$ cat src/rtl/spi_arbiter_if.sv
// spi_arbiter_if: requester, response and SPI-engine signals of the two-requester SPI arbiter.
interface spi_arbiter_if;
  logic       req0_valid, req1_valid;
  logic [7:0] req0_data, req1_data;
  logic       req0_last, req1_last;
  logic       req0_ready, req1_ready;
  logic       rsp0_valid, rsp1_valid;
  logic [7:0] rsp0_data, rsp1_data;
  logic       rsp0_err, rsp1_err;
  logic       spi_start;
  logic [7:0] spi_data_tx;
  logic [7:0] spi_data_rx;
  logic       spi_busy;
  logic [1:0] cs_n;
  modport master (
    output req0_valid, req1_valid, req0_data, req1_data, req0_last, req1_last,
    output spi_data_rx, spi_busy,
    input  req0_ready, req1_ready, rsp0_valid, rsp1_valid, rsp0_data, rsp1_data,
    input  rsp0_err, rsp1_err, spi_start, spi_data_tx, cs_n
  );
  modport slave (
    input  req0_valid, req1_valid, req0_data, req1_data, req0_last, req1_last,
    input  spi_data_rx, spi_busy,
    output req0_ready, req1_ready, rsp0_valid, rsp1_valid, rsp0_data, rsp1_data,
    output rsp0_err, rsp1_err, spi_start, spi_data_tx, cs_n
  );
endinterface

$ cat src/rtl/spi_arbiter.sv
// spi_arbiter: round-robin arbiter sharing one SPI engine between two byte-stream requesters
module spi_arbiter #(
  parameter int CS_SETUP = 2,
  parameter int CS_HOLD = 2,
  parameter int START_TIMEOUT = 255
) (
  input logic raw_clk,
  input logic reset,
  spi_arbiter_if.slave bus
);
  localparam int MX = START_TIMEOUT > CS_SETUP ? (START_TIMEOUT > CS_HOLD ? START_TIMEOUT : CS_HOLD)
                                               : (CS_SETUP > CS_HOLD ? CS_SETUP : CS_HOLD);
  localparam int CW = $clog2(MX + 1);
  typedef enum logic [2:0] {IDLE, SETUP, WAIT_DATA, START, XFER, HOLD} state_t;
  state_t state, state_nxt;
  logic grant, grant_nxt, last_grant, last_grant_nxt, last_byte, last_byte_nxt, start, start_nxt;
  logic [CW-1:0] cnt, cnt_nxt;
  logic [1:0] cs, cs_nxt, rsp_v, rsp_v_nxt, rsp_e, rsp_e_nxt, vld;
  logic [1:0][7:0] rsp_d, rsp_d_nxt;
  logic [7:0] tx, tx_nxt;
  assign vld = {bus.req1_valid, bus.req0_valid};
  always_ff @(posedge raw_clk) begin
    if (reset) begin
      state <= IDLE;
      grant <= 1'b0;
      last_grant <= 1'b1;
      last_byte <= 1'b0;
      start <= 1'b0;
      cnt <= '0;
      cs <= 2'b11;
      rsp_v <= 2'b00;
      rsp_e <= 2'b00;
      rsp_d <= '0;
      tx <= '0;
    end else begin
      state <= state_nxt;
      grant <= grant_nxt;
      last_grant <= last_grant_nxt;
      last_byte <= last_byte_nxt;
      start <= start_nxt;
      cnt <= cnt_nxt;
      cs <= cs_nxt;
      rsp_v <= rsp_v_nxt;
      rsp_e <= rsp_e_nxt;
      rsp_d <= rsp_d_nxt;
      tx <= tx_nxt;
    end
  end
  always_comb begin
    state_nxt = state;
    grant_nxt = grant;
    last_grant_nxt = last_grant;
    last_byte_nxt = last_byte;
    start_nxt = start;
    cnt_nxt = cnt;
    cs_nxt = cs;
    rsp_v_nxt = 2'b00;
    rsp_e_nxt = 2'b00;
    rsp_d_nxt = rsp_d;
    tx_nxt = tx;
    case (state)
      IDLE: if (!bus.spi_busy && |vld) begin
        grant_nxt = vld == 2'b11 ? !last_grant : vld[1];
        cs_nxt = grant_nxt ? 2'b01 : 2'b10;
        cnt_nxt = '0;
        state_nxt = SETUP;
      end
      SETUP: if (cnt == CW'(CS_SETUP - 1)) begin
        cnt_nxt = '0;
        state_nxt = WAIT_DATA;
      end else cnt_nxt = cnt + 1'b1;
      WAIT_DATA: if (vld[grant]) begin
        tx_nxt = grant ? bus.req1_data : bus.req0_data;
        last_byte_nxt = grant ? bus.req1_last : bus.req0_last;
        start_nxt = 1'b1;
        cnt_nxt = '0;
        state_nxt = START;
      end
      START: if (bus.spi_busy) begin
        start_nxt = 1'b0;
        state_nxt = XFER;
      end else if (cnt == CW'(START_TIMEOUT - 1)) begin
        // engine never answered: report the error and give up the grant regardless of last
        start_nxt = 1'b0;
        rsp_v_nxt[grant] = 1'b1;
        rsp_e_nxt[grant] = 1'b1;
        rsp_d_nxt[grant] = '0;
        cnt_nxt = '0;
        state_nxt = HOLD;
      end else cnt_nxt = cnt + 1'b1;
      XFER: if (!bus.spi_busy) begin
        rsp_v_nxt[grant] = 1'b1;
        rsp_d_nxt[grant] = bus.spi_data_rx;
        cnt_nxt = '0;
        state_nxt = last_byte ? HOLD : WAIT_DATA;
      end
      HOLD: if (cnt == CW'(CS_HOLD - 1)) begin
        cs_nxt = 2'b11;
        last_grant_nxt = grant;
        state_nxt = IDLE;
      end else cnt_nxt = cnt + 1'b1;
      default: state_nxt = IDLE;
    endcase
  end
  assign bus.req0_ready = state == WAIT_DATA && !grant;
  assign bus.req1_ready = state == WAIT_DATA && grant;
  assign bus.rsp0_valid = rsp_v[0];
  assign bus.rsp1_valid = rsp_v[1];
  assign bus.rsp0_err = rsp_e[0];
  assign bus.rsp1_err = rsp_e[1];
  assign bus.rsp0_data = rsp_d[0];
  assign bus.rsp1_data = rsp_d[1];
  assign bus.spi_start = start;
  assign bus.spi_data_tx = tx;
  assign bus.cs_n = cs;
endmodule

$ cat src/flat_wrapper.sv
// flat-port wrapper written by rule: the top's interface ports become plain ports
module spi_arbiter_flat 
#(
  parameter int CS_SETUP = 2,
  parameter int CS_HOLD = 2,
  parameter int START_TIMEOUT = 255
)
  (raw_clk, reset, bus_req0_valid, bus_req1_valid, bus_req0_data, bus_req1_data, bus_req0_last, bus_req1_last, bus_spi_data_rx, bus_spi_busy, bus_req0_ready, bus_req1_ready, bus_rsp0_valid, bus_rsp1_valid, bus_rsp0_data, bus_rsp1_data, bus_rsp0_err, bus_rsp1_err, bus_spi_start, bus_spi_data_tx, bus_cs_n);
  spi_arbiter_if bus_i ();
  input logic raw_clk;
  input logic reset;
  input wire logic [$bits(bus_i.req0_valid)-1:0] bus_req0_valid;
  input wire logic [$bits(bus_i.req1_valid)-1:0] bus_req1_valid;
  input wire logic [$bits(bus_i.req0_data)-1:0] bus_req0_data;
  input wire logic [$bits(bus_i.req1_data)-1:0] bus_req1_data;
  input wire logic [$bits(bus_i.req0_last)-1:0] bus_req0_last;
  input wire logic [$bits(bus_i.req1_last)-1:0] bus_req1_last;
  input wire logic [$bits(bus_i.spi_data_rx)-1:0] bus_spi_data_rx;
  input wire logic [$bits(bus_i.spi_busy)-1:0] bus_spi_busy;
  output wire logic [$bits(bus_i.req0_ready)-1:0] bus_req0_ready;
  output wire logic [$bits(bus_i.req1_ready)-1:0] bus_req1_ready;
  output wire logic [$bits(bus_i.rsp0_valid)-1:0] bus_rsp0_valid;
  output wire logic [$bits(bus_i.rsp1_valid)-1:0] bus_rsp1_valid;
  output wire logic [$bits(bus_i.rsp0_data)-1:0] bus_rsp0_data;
  output wire logic [$bits(bus_i.rsp1_data)-1:0] bus_rsp1_data;
  output wire logic [$bits(bus_i.rsp0_err)-1:0] bus_rsp0_err;
  output wire logic [$bits(bus_i.rsp1_err)-1:0] bus_rsp1_err;
  output wire logic [$bits(bus_i.spi_start)-1:0] bus_spi_start;
  output wire logic [$bits(bus_i.spi_data_tx)-1:0] bus_spi_data_tx;
  output wire logic [$bits(bus_i.cs_n)-1:0] bus_cs_n;
  assign bus_i.req0_valid = bus_req0_valid;
  assign bus_i.req1_valid = bus_req1_valid;
  assign bus_i.req0_data = bus_req0_data;
  assign bus_i.req1_data = bus_req1_data;
  assign bus_i.req0_last = bus_req0_last;
  assign bus_i.req1_last = bus_req1_last;
  assign bus_i.spi_data_rx = bus_spi_data_rx;
  assign bus_i.spi_busy = bus_spi_busy;
  assign bus_req0_ready = bus_i.req0_ready;
  assign bus_req1_ready = bus_i.req1_ready;
  assign bus_rsp0_valid = bus_i.rsp0_valid;
  assign bus_rsp1_valid = bus_i.rsp1_valid;
  assign bus_rsp0_data = bus_i.rsp0_data;
  assign bus_rsp1_data = bus_i.rsp1_data;
  assign bus_rsp0_err = bus_i.rsp0_err;
  assign bus_rsp1_err = bus_i.rsp1_err;
  assign bus_spi_start = bus_i.spi_start;
  assign bus_spi_data_tx = bus_i.spi_data_tx;
  assign bus_cs_n = bus_i.cs_n;
  spi_arbiter #(.CS_SETUP(CS_SETUP), .CS_HOLD(CS_HOLD), .START_TIMEOUT(START_TIMEOUT)) u_core (.raw_clk(raw_clk), .reset(reset), .bus(bus_i));
endmodule
$ cat config.mk
export PLATFORM = ihp-sg13g2
export DESIGN_NAME = spi_arbiter_flat
export DESIGN_NICKNAME = d
export VERILOG_FILES = /design/src/rtl/spi_arbiter_if.sv /design/src/rtl/spi_arbiter.sv /design/src/flat_wrapper.sv
export SDC_FILE = /design/constraint.sdc
export NUM_CORES = 1
export LEC_CHECK = 0
export ABC_CLOCK_PERIOD_IN_PS = 1300
export BUFFER_PORTS_ARGS = -buffer_cell sg13g2_buf_2
export CAP_MARGIN = 40
export CORE_UTILIZATION = 40
export CTS_BUF_LIST = sg13g2_buf_8
export DETAILED_ROUTE_END_ITERATION = 6
export PLACE_DENSITY = 0.65
export SYNTH_ARGS = -nofsm -noshare
export SYNTH_HDL_FRONTEND = slang
export SYNTH_SLANG_ARGS = --single-unit
$ cat constraint.sdc
create_clock -name raw_clk -period 1.3 [get_ports raw_clk]
set_clock_uncertainty 0.05 [all_clocks]
set_input_delay 0.325 -clock raw_clk [delete_from_list [all_inputs] [get_ports raw_clk]]
set_output_delay 0.325 -clock raw_clk [all_outputs]
set_load 0.01 [all_outputs]
## After elaboration in Yosys (flattened, before gate mapping)

Cells that the tools add are included.
Widths: inputs -> output; s select.

- Flip-flop bits (word level): 45
- Latch bits: 0
- RAM bits: 0
- Bits in read-only memories: 0
- Bits of input ports: 31
- Output and inout port bits: 33
- Word-level logic and storage cells: 100
- Memories kept: 0

- Add/sub/neg operators: 1
- Multiply operators: 0
- Div/mod/pow operators: 0
- Order comparisons: 2
- Equality and inequality tests: 17
- Shifts and indexed selects: 0
- Mux-type cells: 43
- Bitwise operators: 3
- Reduce and logical (&&, ||, !) cells: 22

Operators by type and width:

| kind | number |
|---|---|
| $mux 8 | 9 |
| $mux 16 | 3 |
| $pmux 8 s6 | 1 |
| $pmux 16 s2 | 1 |
| $mux 3 | 8 |
| $pmux 3 s6 | 1 |
| $and 16x16->16 | 1 |
| $bwmux 16 | 1 |
| $not 16->16 | 1 |
| $mux 2 | 6 |
| $reduce_and 6->1 | 2 |
| $ne 2x1->1 const B | 5 |
| $add 8x1->8 const B | 1 |
| $demux 8 s1 | 1 |
| $eq 8x1->1 const B | 1 |
| $eq 8x8->1 const B | 1 |
| $mux 1 | 8 |
| $pmux 2 s2 | 2 |
| $eq 3x2->1 const B | 2 |
| $eq 3x3->1 const B | 2 |
| $ne 2x2->1 const B | 3 |
| $reduce_and 2->1 | 3 |
| $reduce_and 3->1 | 2 |
| $reduce_bool 2->1 | 3 |
| other kinds (14) | 20 |

## Depth between registers and ports, before layout

Gate-level depths: netlist of run 1.

- Depth after elaboration: 9
- Depth in mapped cells: 9
- Mapped depth without buffers: 6

## Least setup slack after synthesis of run 1

OpenSTA, ideal clock, no wires.

- Kind: register to register
- From: register u_core.state[2]
- To: register u_core.rsp_d, in the netlist u_core.bus.rsp0_data[2]
- Setup time: 0.128 ns
- Arrival time: 1.063 ns
- Data required time: 1.122 ns
- Path slack: 0.058 ns
- Stages on the path, launching flop included: 9
- Buffers on the path: 3
- Period minus slack after synthesis: 1.242 ns
- Cells stage by stage: dfrbpq_1 -> buf_8 -> nand3b_1 -> or4_1 -> and2_2 -> or3_1 -> buf_4 -> buf_16 -> o21ai_1

- Cells in the longest elaborated chain, start to end: 3
- Elaborated cells between the ends (all ways): 8
- Those cells by class: eq/ne (5); mux (1); reduce/logical (2)

RTL lines:

| item | RTL line | RTL |
|---|---|---|
| from (decl) | spi_arbiter.sv:15 | `state_t state, state_nxt;` |
| from (signal assigned) | spi_arbiter.sv:36 | `state <= state_nxt;` |
| $eq 3x3->1 / $eq 3x2->1 (equally long branches) | spi_arbiter.sv:61 | `case (state)` |
| $ne 2x2->1 (no line), or another cell as far along | - |  |
| $reduce_and 4->1 (no line) | - |  |
| to (signal assigned) | spi_arbiter.sv:45 | `rsp_d <= rsp_d_nxt;` |
| to (decl) | spi_arbiter.sv:19 | `logic [1:0][7:0] rsp_d, rsp_d_nxt;` |

Several ways; a longest one is shown, not always the timed one.
A chain may end at the register's enable or synchronous reset.

## Worst setup path in the final report of run 1

- From: register u_core.state[2]
- To: register u_core.rsp_d, in the netlist u_core.bus.rsp1_data[3]

Same word-level chain as after synthesis.

==> results of run 1 <==
==> logic make-up after synthesis <==
group                  Yosys count  synth area share
AO/OA/AOI/OAI                   68             0.147
buffers and inverters           23            0.0586
flip-flops                      45             0.498
multiplexers                     3            0.0123
other                            1           0.00164
AND/OR/NAND/NOR                136             0.282
==> metrics by stage <==
step                      area (sq um)  hold slack (ns)  worst slack [ns]  setup TNS [ns]
after floorplan                   4750            0.245            0.0582               0
after global placement            5600            0.235           -0.0133         -0.0483
after detailed placement          5600            0.241           -0.0339          -0.175
after CTS                         5850            0.250           0.00414               0
after global routing              5970            0.258           -0.0477          -0.479
final                             5970            0.248            0.0389               0
==> sequential cells by signal, indices dropped and copies added (netlist names), 2 cells and up <==
register	flops
u_core.rsp_v	2
u_core.bus.cs_n	2
u_core.rsp_e	2
u_core.bus.rsp0_data	8
u_core.state	3
u_core.cnt	8
u_core.bus.rsp1_data	8
u_core.bus.spi_data_tx	8
==> report_power, final <==
part	internal, mW	switching [mW]
clock network	0.516	0.360
registers	1.89	0.00956
logic	0.145	0.173
total	2.55	0.542
==> final timing paths <==
path,start,end,depth (start not counted)
setup / recovery,u_core.state[2],u_core.bus.rsp1_data[3],7
hold / removal,u_core.bus.rsp0_data[4],u_core.bus.rsp0_data[4],2
setup reg to reg,u_core.state[2],u_core.bus.rsp1_data[3],7
hold reg to reg,u_core.bus.rsp0_data[4],u_core.bus.rsp0_data[4],2
==> layer usage <==
| layer | global-route usage | up-vias | routed length, um |
|---|---|---|---|
| Metal3 | 0.106 | 40 | 4180 |
| Metal4 | 0 | 0 | 152 |
| Metal5 | 0 | - | 0 |
| Metal1 | - | 1283 | - |
| Metal2 | 0.169 | 1065 | 5060 |
==> cells in the final DEF, fill, tap and decap left out, drive strengths merged, types with 5 or more instances in the layout <==
| cell | netlist | layout |
|---|---|---|
| a21oi | 31 | 31 |
| and2 | 7 | 7 |
| buf | 16 | 139 |
| dfrbpq | 45 | 45 |
| inv | 7 | 10 |
| nand2 | 24 | 24 |
| nand3 | 7 | 7 |
| nand3b | 19 | 19 |
| nor2 | 39 | 39 |
| nor2b | 13 | 13 |
| nor3 | 5 | 5 |
| nor4 | 6 | 6 |
| o21ai | 28 | 28 |
| tiehi | 1 | 45 |
==> final cells by class <==
cell class / instances / area (sq um)
fill: 644 / 4710
tie: 45 / 327
timing repair buffer: 130 / 1180
clock inverter: 3 / 16.3
inverter: 7 / 39.9
sequential: 45 / 2210
clock buffer: 9 / 212
multi-input combinational: 207 / 1980
==> critical path: stages (launching register included) <==
cell	delay, ns
dfrbpq_2	0.19
nand3b_1	0.13
or4_1	0.25
and2_2	0.11
nand3b_1	0.11
buf_4	0.12
buf_4	0.09
o21ai_1	0.08
==> timing repair <==
action                                  in CTS  in global routing
endpoints found under the hold margin        0                  0
setup buffers                                2                  5
pin swaps                                    2                 13
endpoints found under the setup margin      14                 28
resized for setup                            5                 20
==> impl_metrics.yaml, run 1 <==
floorplanning:
  fp.coreArea_sq_um: 10700
  rows: 27
  dieWidth_um: 140
  die_area_sq_um: 19700
  start_util: 0.415
  fp.dieH_um: 140
  taps: 0
  io_pins: 64
clock_tree:
  numCtsBuffers: 9
  insertion_delay_ns: 0.17
  clock-sinks: 45
  cts_htree_levels: 3
  hold_buffers: 0
  cts_buffer_depth: 2
  clkTransAtPathRegs_ns: 0.03
  tritoncts: "done"
  clockRootBuffer: "buf_8"
synthesis:
  netlist_top_cells_count: "45 x dfrbpq_1, 39 x nor2_1, 31 x a21oi_1"
  ys_seq_elements: 45
  synth_top_area_frac: 0.498
  yosysSeqAreaShare: 0.498
  yosysWarnings: 1
  synth-main-ff-cell: "dfrbpq_1"
  yosysMostFrequentCell: "dfrbpq_1"
  ys_top_cells_by_area: "dfrbpq_1 50%, nor2_1 6.4%, a21oi_1 6.4%"
  syn_area_sq_um: 4430
  synth_cells: 276
  synth_area_per_cell_sq_um: 16.0
  synth_cell_types: 33
  synth_top_area_cell: "dfrbpq_1"
drt:
  post_drt_wl_per_cell_um: 21.1
  drc: 0
  routed_via_density: 5.35
  ant_nets: 0
  route.vias.total: 2388
  drt_wl_total_um: 9390
  initialDrtViolationCount: 131
  firstDrtPassIters: 4
status:
  outcome: "finished clean"
global_route:
  grt_max_degree: 9
  antenna_found_initial: 0
  grt_pass1_vias: 2485
  grt_first_pass_wirelength_um: 14900
  grt_overflow: 0
  grt.total_usage: 0.0667
sta:
  fin_crit_sh: 0.970
  rsz0062_at_grt: "yes"
  slew_viol_final: 0
  tightest_slew_ns: 0.163
  final_hold_viol_count: 0
  drv_fanout: 0
  period_needed_ns: 1.26
  maxSlewHeadroom: 0.935
  setup_violations: 0
  max_clock_freq_mhz: 793
final_layout:
  final-instance-count-excl-fill: 446
  area_growth_pct: 34.8
  antennaDiodeCount: 0
  drive_above_1_share: 0.253
  fin_util: 0.559
  design.final.nets: 476
critical_path:
  cp.required_ns: 1.30
  critical_path_peak_fanout: 6
  ff2ff_setup_slack_ns: 0.04
  cp.arrival_ns: 1.26
  worstSetupPathType: "register to register"
  end_kind: "register"
  cp-start-kind: "register"
place:
  place_inst: 427
  dp_hpwl_um: 7440
  port_buffers: 63
  gp_congestion: 0.518
power_and_ir_drop:
  p_total_mw: 3.10
  peakVddDrop_mv: 7.14
  power.leakage_nw: 316
  power_density_nw_per_um2: 519
job:
  cap_violations: 0
hold_path:
  hold_class: "register to register"
(Power assumes the default switching activity.)
==> run 2, diff against run 1 <==
- CTS_BUF_LIST: sg13g2_buf_8 -> not set
==> run 2 against run 1 <==
  * Sequential share of layout area grew 0.39 points
  * Count of clock-buffer cells in the layout unchanged
  * Register-to-register slack hardly changed
  * Hold slack worse by 0.0076 ns
  * Largest power group unchanged
==> impl_metrics.yaml, run 2 (synthesis results as in run 1) <==
clock_tree:
  hold_buffers: 0
  clockRootBuffer: "buf_4"
  tritoncts: "done"
  numCtsBuffers: 9
  cts_buffer_depth: 2
  clkTransAtPathRegs_ns: 0.05
  cts_htree_levels: 3
  clock-sinks: 45
  insertion_delay_ns: 0.23
power_and_ir_drop:
  peakVddDrop_mv: 6.21
  power.leakage_nw: 319
  p_total_mw: 2.79
  power_density_nw_per_um2: 472
drt:
  firstDrtPassIters: 4
  routed_via_density: 5.27
  wl_metal3_um: 4180
  drc: 0
  ant_nets: 0
  wl_metal2_um: 4990
  post_drt_wl_per_cell_um: 20.7
  wl_metal4_um: 139
  drt_wl_total_um: 9310
  initialDrtViolationCount: 155
  route.vias.total: 2373
sta:
  maxSlewHeadroom: 0.936
  slew_viol_final: 0
  final_hold_viol_count: 0
  rsz0062_at_grt: "yes"
  max_clock_freq_mhz: 791
  setup_violations: 0
  hold_slack_ns: 0.241
  period_needed_ns: 1.26
  tightest_slew_ns: 0.160
  fin_crit_sh: 0.973
  drv_fanout: 0
floorplanning:
  io_pins: 64
  die_area_sq_um: 19700
  start_util: 0.415
  rows: 27
  fp.dieH_um: 140
  fp.coreArea_sq_um: 10700
  dieWidth_um: 140
  taps: 0
final_layout:
  antennaDiodeCount: 0
  multi_input_area_sq_um: 1990
  fillers: 635
  design.final.nets: 480
  layout_commonest_cell: "buf_2"
  drive_above_1_share: 0.262
  area_growth_pct: 33.6
  final_cell_mix: "80 x buf_2, 45 x buf_1, 45 x tiehi"
  regArea_sq_um: 2220
  final_area_sq_um: 5910
hold_path:
  hold_depth: 3
  hold_class: "primary input to register"
  hold_path_end: "u_core.bus.rsp0_data[4]"
  hold_start: "bus_spi_data_rx[4]"
global_route:
  grtUsagemetal2: 0.166
  grt_first_pass_wirelength_um: 14700
  grt_overflow: 0
  grt_use_metal3: 0.105
  busiest_layer: "Metal2"
  grt.total_usage: 0.0658
  antenna_found_initial: 0
  grtUsagemetal4: 0
  grt_max_degree: 9
  grt_pass1_vias: 2471
critical_path:
  critical_path_peak_fanout: 4
  max_stage_delay_ns: 0.25
  end_kind: "register"
  ff2ff_setup_slack_ns: 0.04
  timing.rr.start: "u_core.state[2]"
  cp-start-kind: "register"
  worstSetupPathType: "register to register"
  cp.required_ns: 1.35
  slowest_stage: "or4_1"
  crit_start: "u_core.state[2]"
  path_cells: "nand3b_1 > or4_1 > and2_2 > nand3b_1 > buf_4 > buf_4 > o21ai_1"
  reg2reg_depth: 7
  cp.arrival_ns: 1.31
  r2r_end: "u_core.bus.rsp1_data[0]"
job:
  cap_violations: 0
status:
  outcome: "finished clean"
place:
  gp_congestion: 0.518
  dp_hpwl_um: 7440
  placed_cell_area_sq_um: 5600
  port_buffers: 63
==> run 2: stage by stage <==
stage | utilization | worst slack [ns] | std cells | TNS, ns
2_1_floorplan | - | 0.0582 | 320 | 0
3_3_place_gp | 0.524 | -0.0133 | 427 | -0.0483
3_5_place_dp | 0.524 | -0.0339 | 427 | -0.175
4_1_cts | 0.541 | 0.00268 | 442 | 0
5_1_grt | 0.554 | -0.0559 | 450 | -0.643
6_report | 0.554 | 0.0356 | 450 | 0
==> run 2: what timing repair did <==
action | CTS | global route
hold endpoints to repair | 0 | 0
setup buffers | 3 | 8
pin swaps | 2 | 12
resized for setup | 6 | 22
gates cloned | 0 | 0
endpoints found under the setup margin | 16 | 28
==> run 2: how the worst max path moves through the flow <==
stage	depth (start not counted)	slack, ns	to
2_1_floorplan	8	0.06	u_core.bus.rsp0_data[2]
3_3_place_gp	7	-0.01	u_core.bus.rsp0_data[5]
3_5_place_dp	8	-0.03	u_core.bus.rsp1_data[7]
4_1_cts	7	0.003	u_core.bus.rsp1_data[7]
5_1_grt	8	-0.06	u_core.bus.rsp1_data[6]
6_report	7	0.04	u_core.bus.rsp1_data[0]
==> run 2: cell type report <==
| cell class | instances | share of cell area |
|---|---|---|
| Clock buffer | 9 | 0.0221 |
| Clock inverter | 3 | 0.00276 |
| Inverter | 7 | 0.00675 |
| Multi-Input combinational cell | 207 | 0.337 |
| Sequential cell | 45 | 0.375 |
| Tie cell | 45 | 0.0552 |
| Timing Repair Buffer | 134 | 0.202 |
==> run 2: report_power, final <==
| part | switching (mW) | internal (mW) |
|---|---|---|
| registers | 0.00960 | 1.89 |
| clock network | 0.311 | 0.262 |
| logic | 0.173 | 0.150 |
| total | 0.494 | 2.30 |
==> run 2: worst max-delay path, delay by kind of cell, from the launching register on <==
kind                   cells  cell delay (ns)
DFF                        1             0.20
and+or+nand+nor            4             0.61
buffers and inverters      2             0.19
AOI/OAI and AO/OA          1             0.09
==> run 2: routing by layer <==
metal / up-vias / part of all wire
Metal2: 1055 / 0.54
Metal1: 1291 / -
Metal4: 0 / 0.015
Metal3: 27 / 0.45
Metal5: - / 0
==> run 3, diff against run 2 <==
- ABC_CLOCK_PERIOD_IN_PS: 1300 -> 1350
- PLACE_DENSITY: 0.65 -> not set
- clock period: 1.3 -> 1.35 ns (I/O delays scaled with it)
==> run 3 against run 2 <==
  * Setup slack improved by 0.037 ns
  * Sequential cell count stayed put
  * Non-clock buffer count shrank 16
  * Clock power down 4.2%
  * Critical endpoint is now bus_req1_ready
  * Largest power group unchanged
  * Highest routed layer unchanged
==> impl_metrics.yaml, run 3 (synthesis results as in run 1) <==
status:
  outcome: "finished clean"
global_route:
  grt_pass1_vias: 2375
  antenna_found_initial: 0
  grt_first_pass_wirelength_um: 14000
  grt.total_usage: 0.0637
  grt_overflow: 0
  grt_max_degree: 9
floorplanning:
  die_area_sq_um: 19700
  taps: 0
  start_util: 0.415
  dieWidth_um: 140
  fp.dieH_um: 140
  io_pins: 64
  rows: 27
  fp.coreArea_sq_um: 10700
critical_path:
  path_cells: "nand2b_1 > nor2_2 > and2_1 > buf_2"
  ff2ff_setup_slack_ns: 0.08
  critical_path_peak_fanout: 4
  cp.required_ns: 0.96
  slowest_stage: "dfrbpq_1"
  r2r_end: "u_core.bus.rsp0_data[7]"
  reg2reg_depth: 6
  timing.rr.start: "u_core.state[0]"
  cp-start-kind: "register"
  end_kind: "primary output"
  cp.arrival_ns: 0.89
  worstSetupPathType: "register to primary output"
  max_stage_delay_ns: 0.20
drt:
  initialDrtViolationCount: 168
  drc: 0
  ant_nets: 0
  routed_via_density: 5.23
  route.vias.total: 2270
  wl_metal2_um: 4600
  wl_metal3_um: 4060
  firstDrtPassIters: 4
  drt_wl_total_um: 8910
  post_drt_wl_per_cell_um: 20.5
  wl_metal4_um: 247
final_layout:
  final_cell_mix: "72 x buf_2, 45 x tiehi, 41 x buf_1"
  area_growth_pct: 29.4
  drive_above_1_share: 0.228
  antennaDiodeCount: 0
  layout_commonest_cell: "buf_2"
  final-instance-count-excl-fill: 434
  fillers: 632
  fin_util: 0.536
  design.final.nets: 464
clock_tree:
  clock-sinks: 45
  clkTransAtPathRegs_ns: 0.05
  numCtsBuffers: 9
  cts_htree_levels: 3
  hold_buffers: 0
  tritoncts: "done"
  insertion_delay_ns: 0.23
  cts_buffer_depth: 2
  clockRootBuffer: "buf_4"
sta:
  hold_slack_ns: 0.242
  setup_violations: 0
  maxSlewHeadroom: 0.923
  drv_fanout: 0
  fin_crit_sh: 0.947
  slew_viol_final: 0
  setup_tns_ns: 0
  final_hold_viol_count: 0
  tightest_slew_ns: 0.192
  max_clock_freq_mhz: 783
  period_needed_ns: 1.28
power_and_ir_drop:
  peakVddDrop_mv: 4.82
  p_switching_mw: 0.459
  p_int_mw: 2.20
  power_density_nw_per_um2: 463
  sequentialPowerShare: 0.688
  combPwrFrac: 0.105
  clock_power_share: 0.207
  swShare: 0.173
  p_total_mw: 2.65
  power.leakage_nw: 330
place:
  place_inst: 416
  dp_hpwl_um: 7180
  gp_congestion: 0.515
  port_buffers: 63
job:
  cap_violations: 0
hold_path:
  hold_path_end: "u_core.bus.rsp1_data[0]"
  hold_start: "bus_spi_data_rx[0]"
  hold_class: "primary input to register"
  hold_depth: 3
==> run 3: power groups by stage <==
stage | Clock, mW | Sequential (mW) | Combinational [mW]
after floorplan | 0 | 1.85 | 0.165
after global placement | 0 | 1.85 | 0.271
after detailed placement | 0 | 1.85 | 0.272
after CTS | 0.572 | 1.82 | 0.273
after global routing | 0.619 | 1.83 | 0.313
final | 0.549 | 1.83 | 0.279
==> run 3: final cells by class <==
| class | instances | area [sq um] | share of cell area |
|---|---|---|---|
| Clock buffer | 9 | 131 | 0.0228 |
| Clock inverter | 3 | 16.3 | 0.00285 |
| Inverter | 7 | 39.9 | 0.00697 |
| Multi-Input combinational cell | 207 | 1970 | 0.343 |
| Sequential cell | 45 | 2220 | 0.387 |
| Tie cell | 45 | 327 | 0.0570 |
| Timing Repair Buffer | 118 | 1030 | 0.180 |
==> run 3: how the worst max path moves through the flow <==
stage	from	endpoint	depth (start not counted)
floorplan	u_core.state[2]	u_core.bus.rsp0_data[2]	8
global placement	bus_req0_valid	u_core.state[1]	8
detailed placement	bus_req0_valid	u_core.state[1]	8
CTS	u_core.cnt[6]	u_core.bus.rsp0_data[7]	6
global route	u_core.cnt[2]	u_core.state[1]	7
finish	u_core.state[2]	bus_req1_ready	4
==> run 3: per-stage QoR <==
| step | area (sq um) | setup WS [ns] |
|---|---|---|
| final | 5730 | 0.0721 |
| after detailed placement | 5500 | -0.00562 |
| after CTS | 5650 | 0.00971 |
| after floorplan | 4750 | 0.108 |
| after global placement | 5500 | 0.0301 |
| after global routing | 5730 | -0.00639 |
==> run 3: repair_timing <==
action,CTS,global route
setup buffers,0,6
resized for setup,0,14
setup endpoints to repair,0,27
==> run 3: critical path, delay by kind of cell, from the launching register on <==
kind                   cells  cell delay, ns
AND/OR/NAND/NOR            3            0.39
buffers and inverters      1            0.08
flip-flops                 1            0.20
==> run 3: metal layers <==
| layer | vias up | part of all wire | GRT usage |
|---|---|---|---|
| Metal5 | - | 0 | 0 |
| Metal4 | 0 | 0.028 | 0 |
| Metal3 | 47 | 0.46 | 0.103 |
| Metal2 | 965 | 0.52 | 0.158 |
| Metal1 | 1258 | - | - |
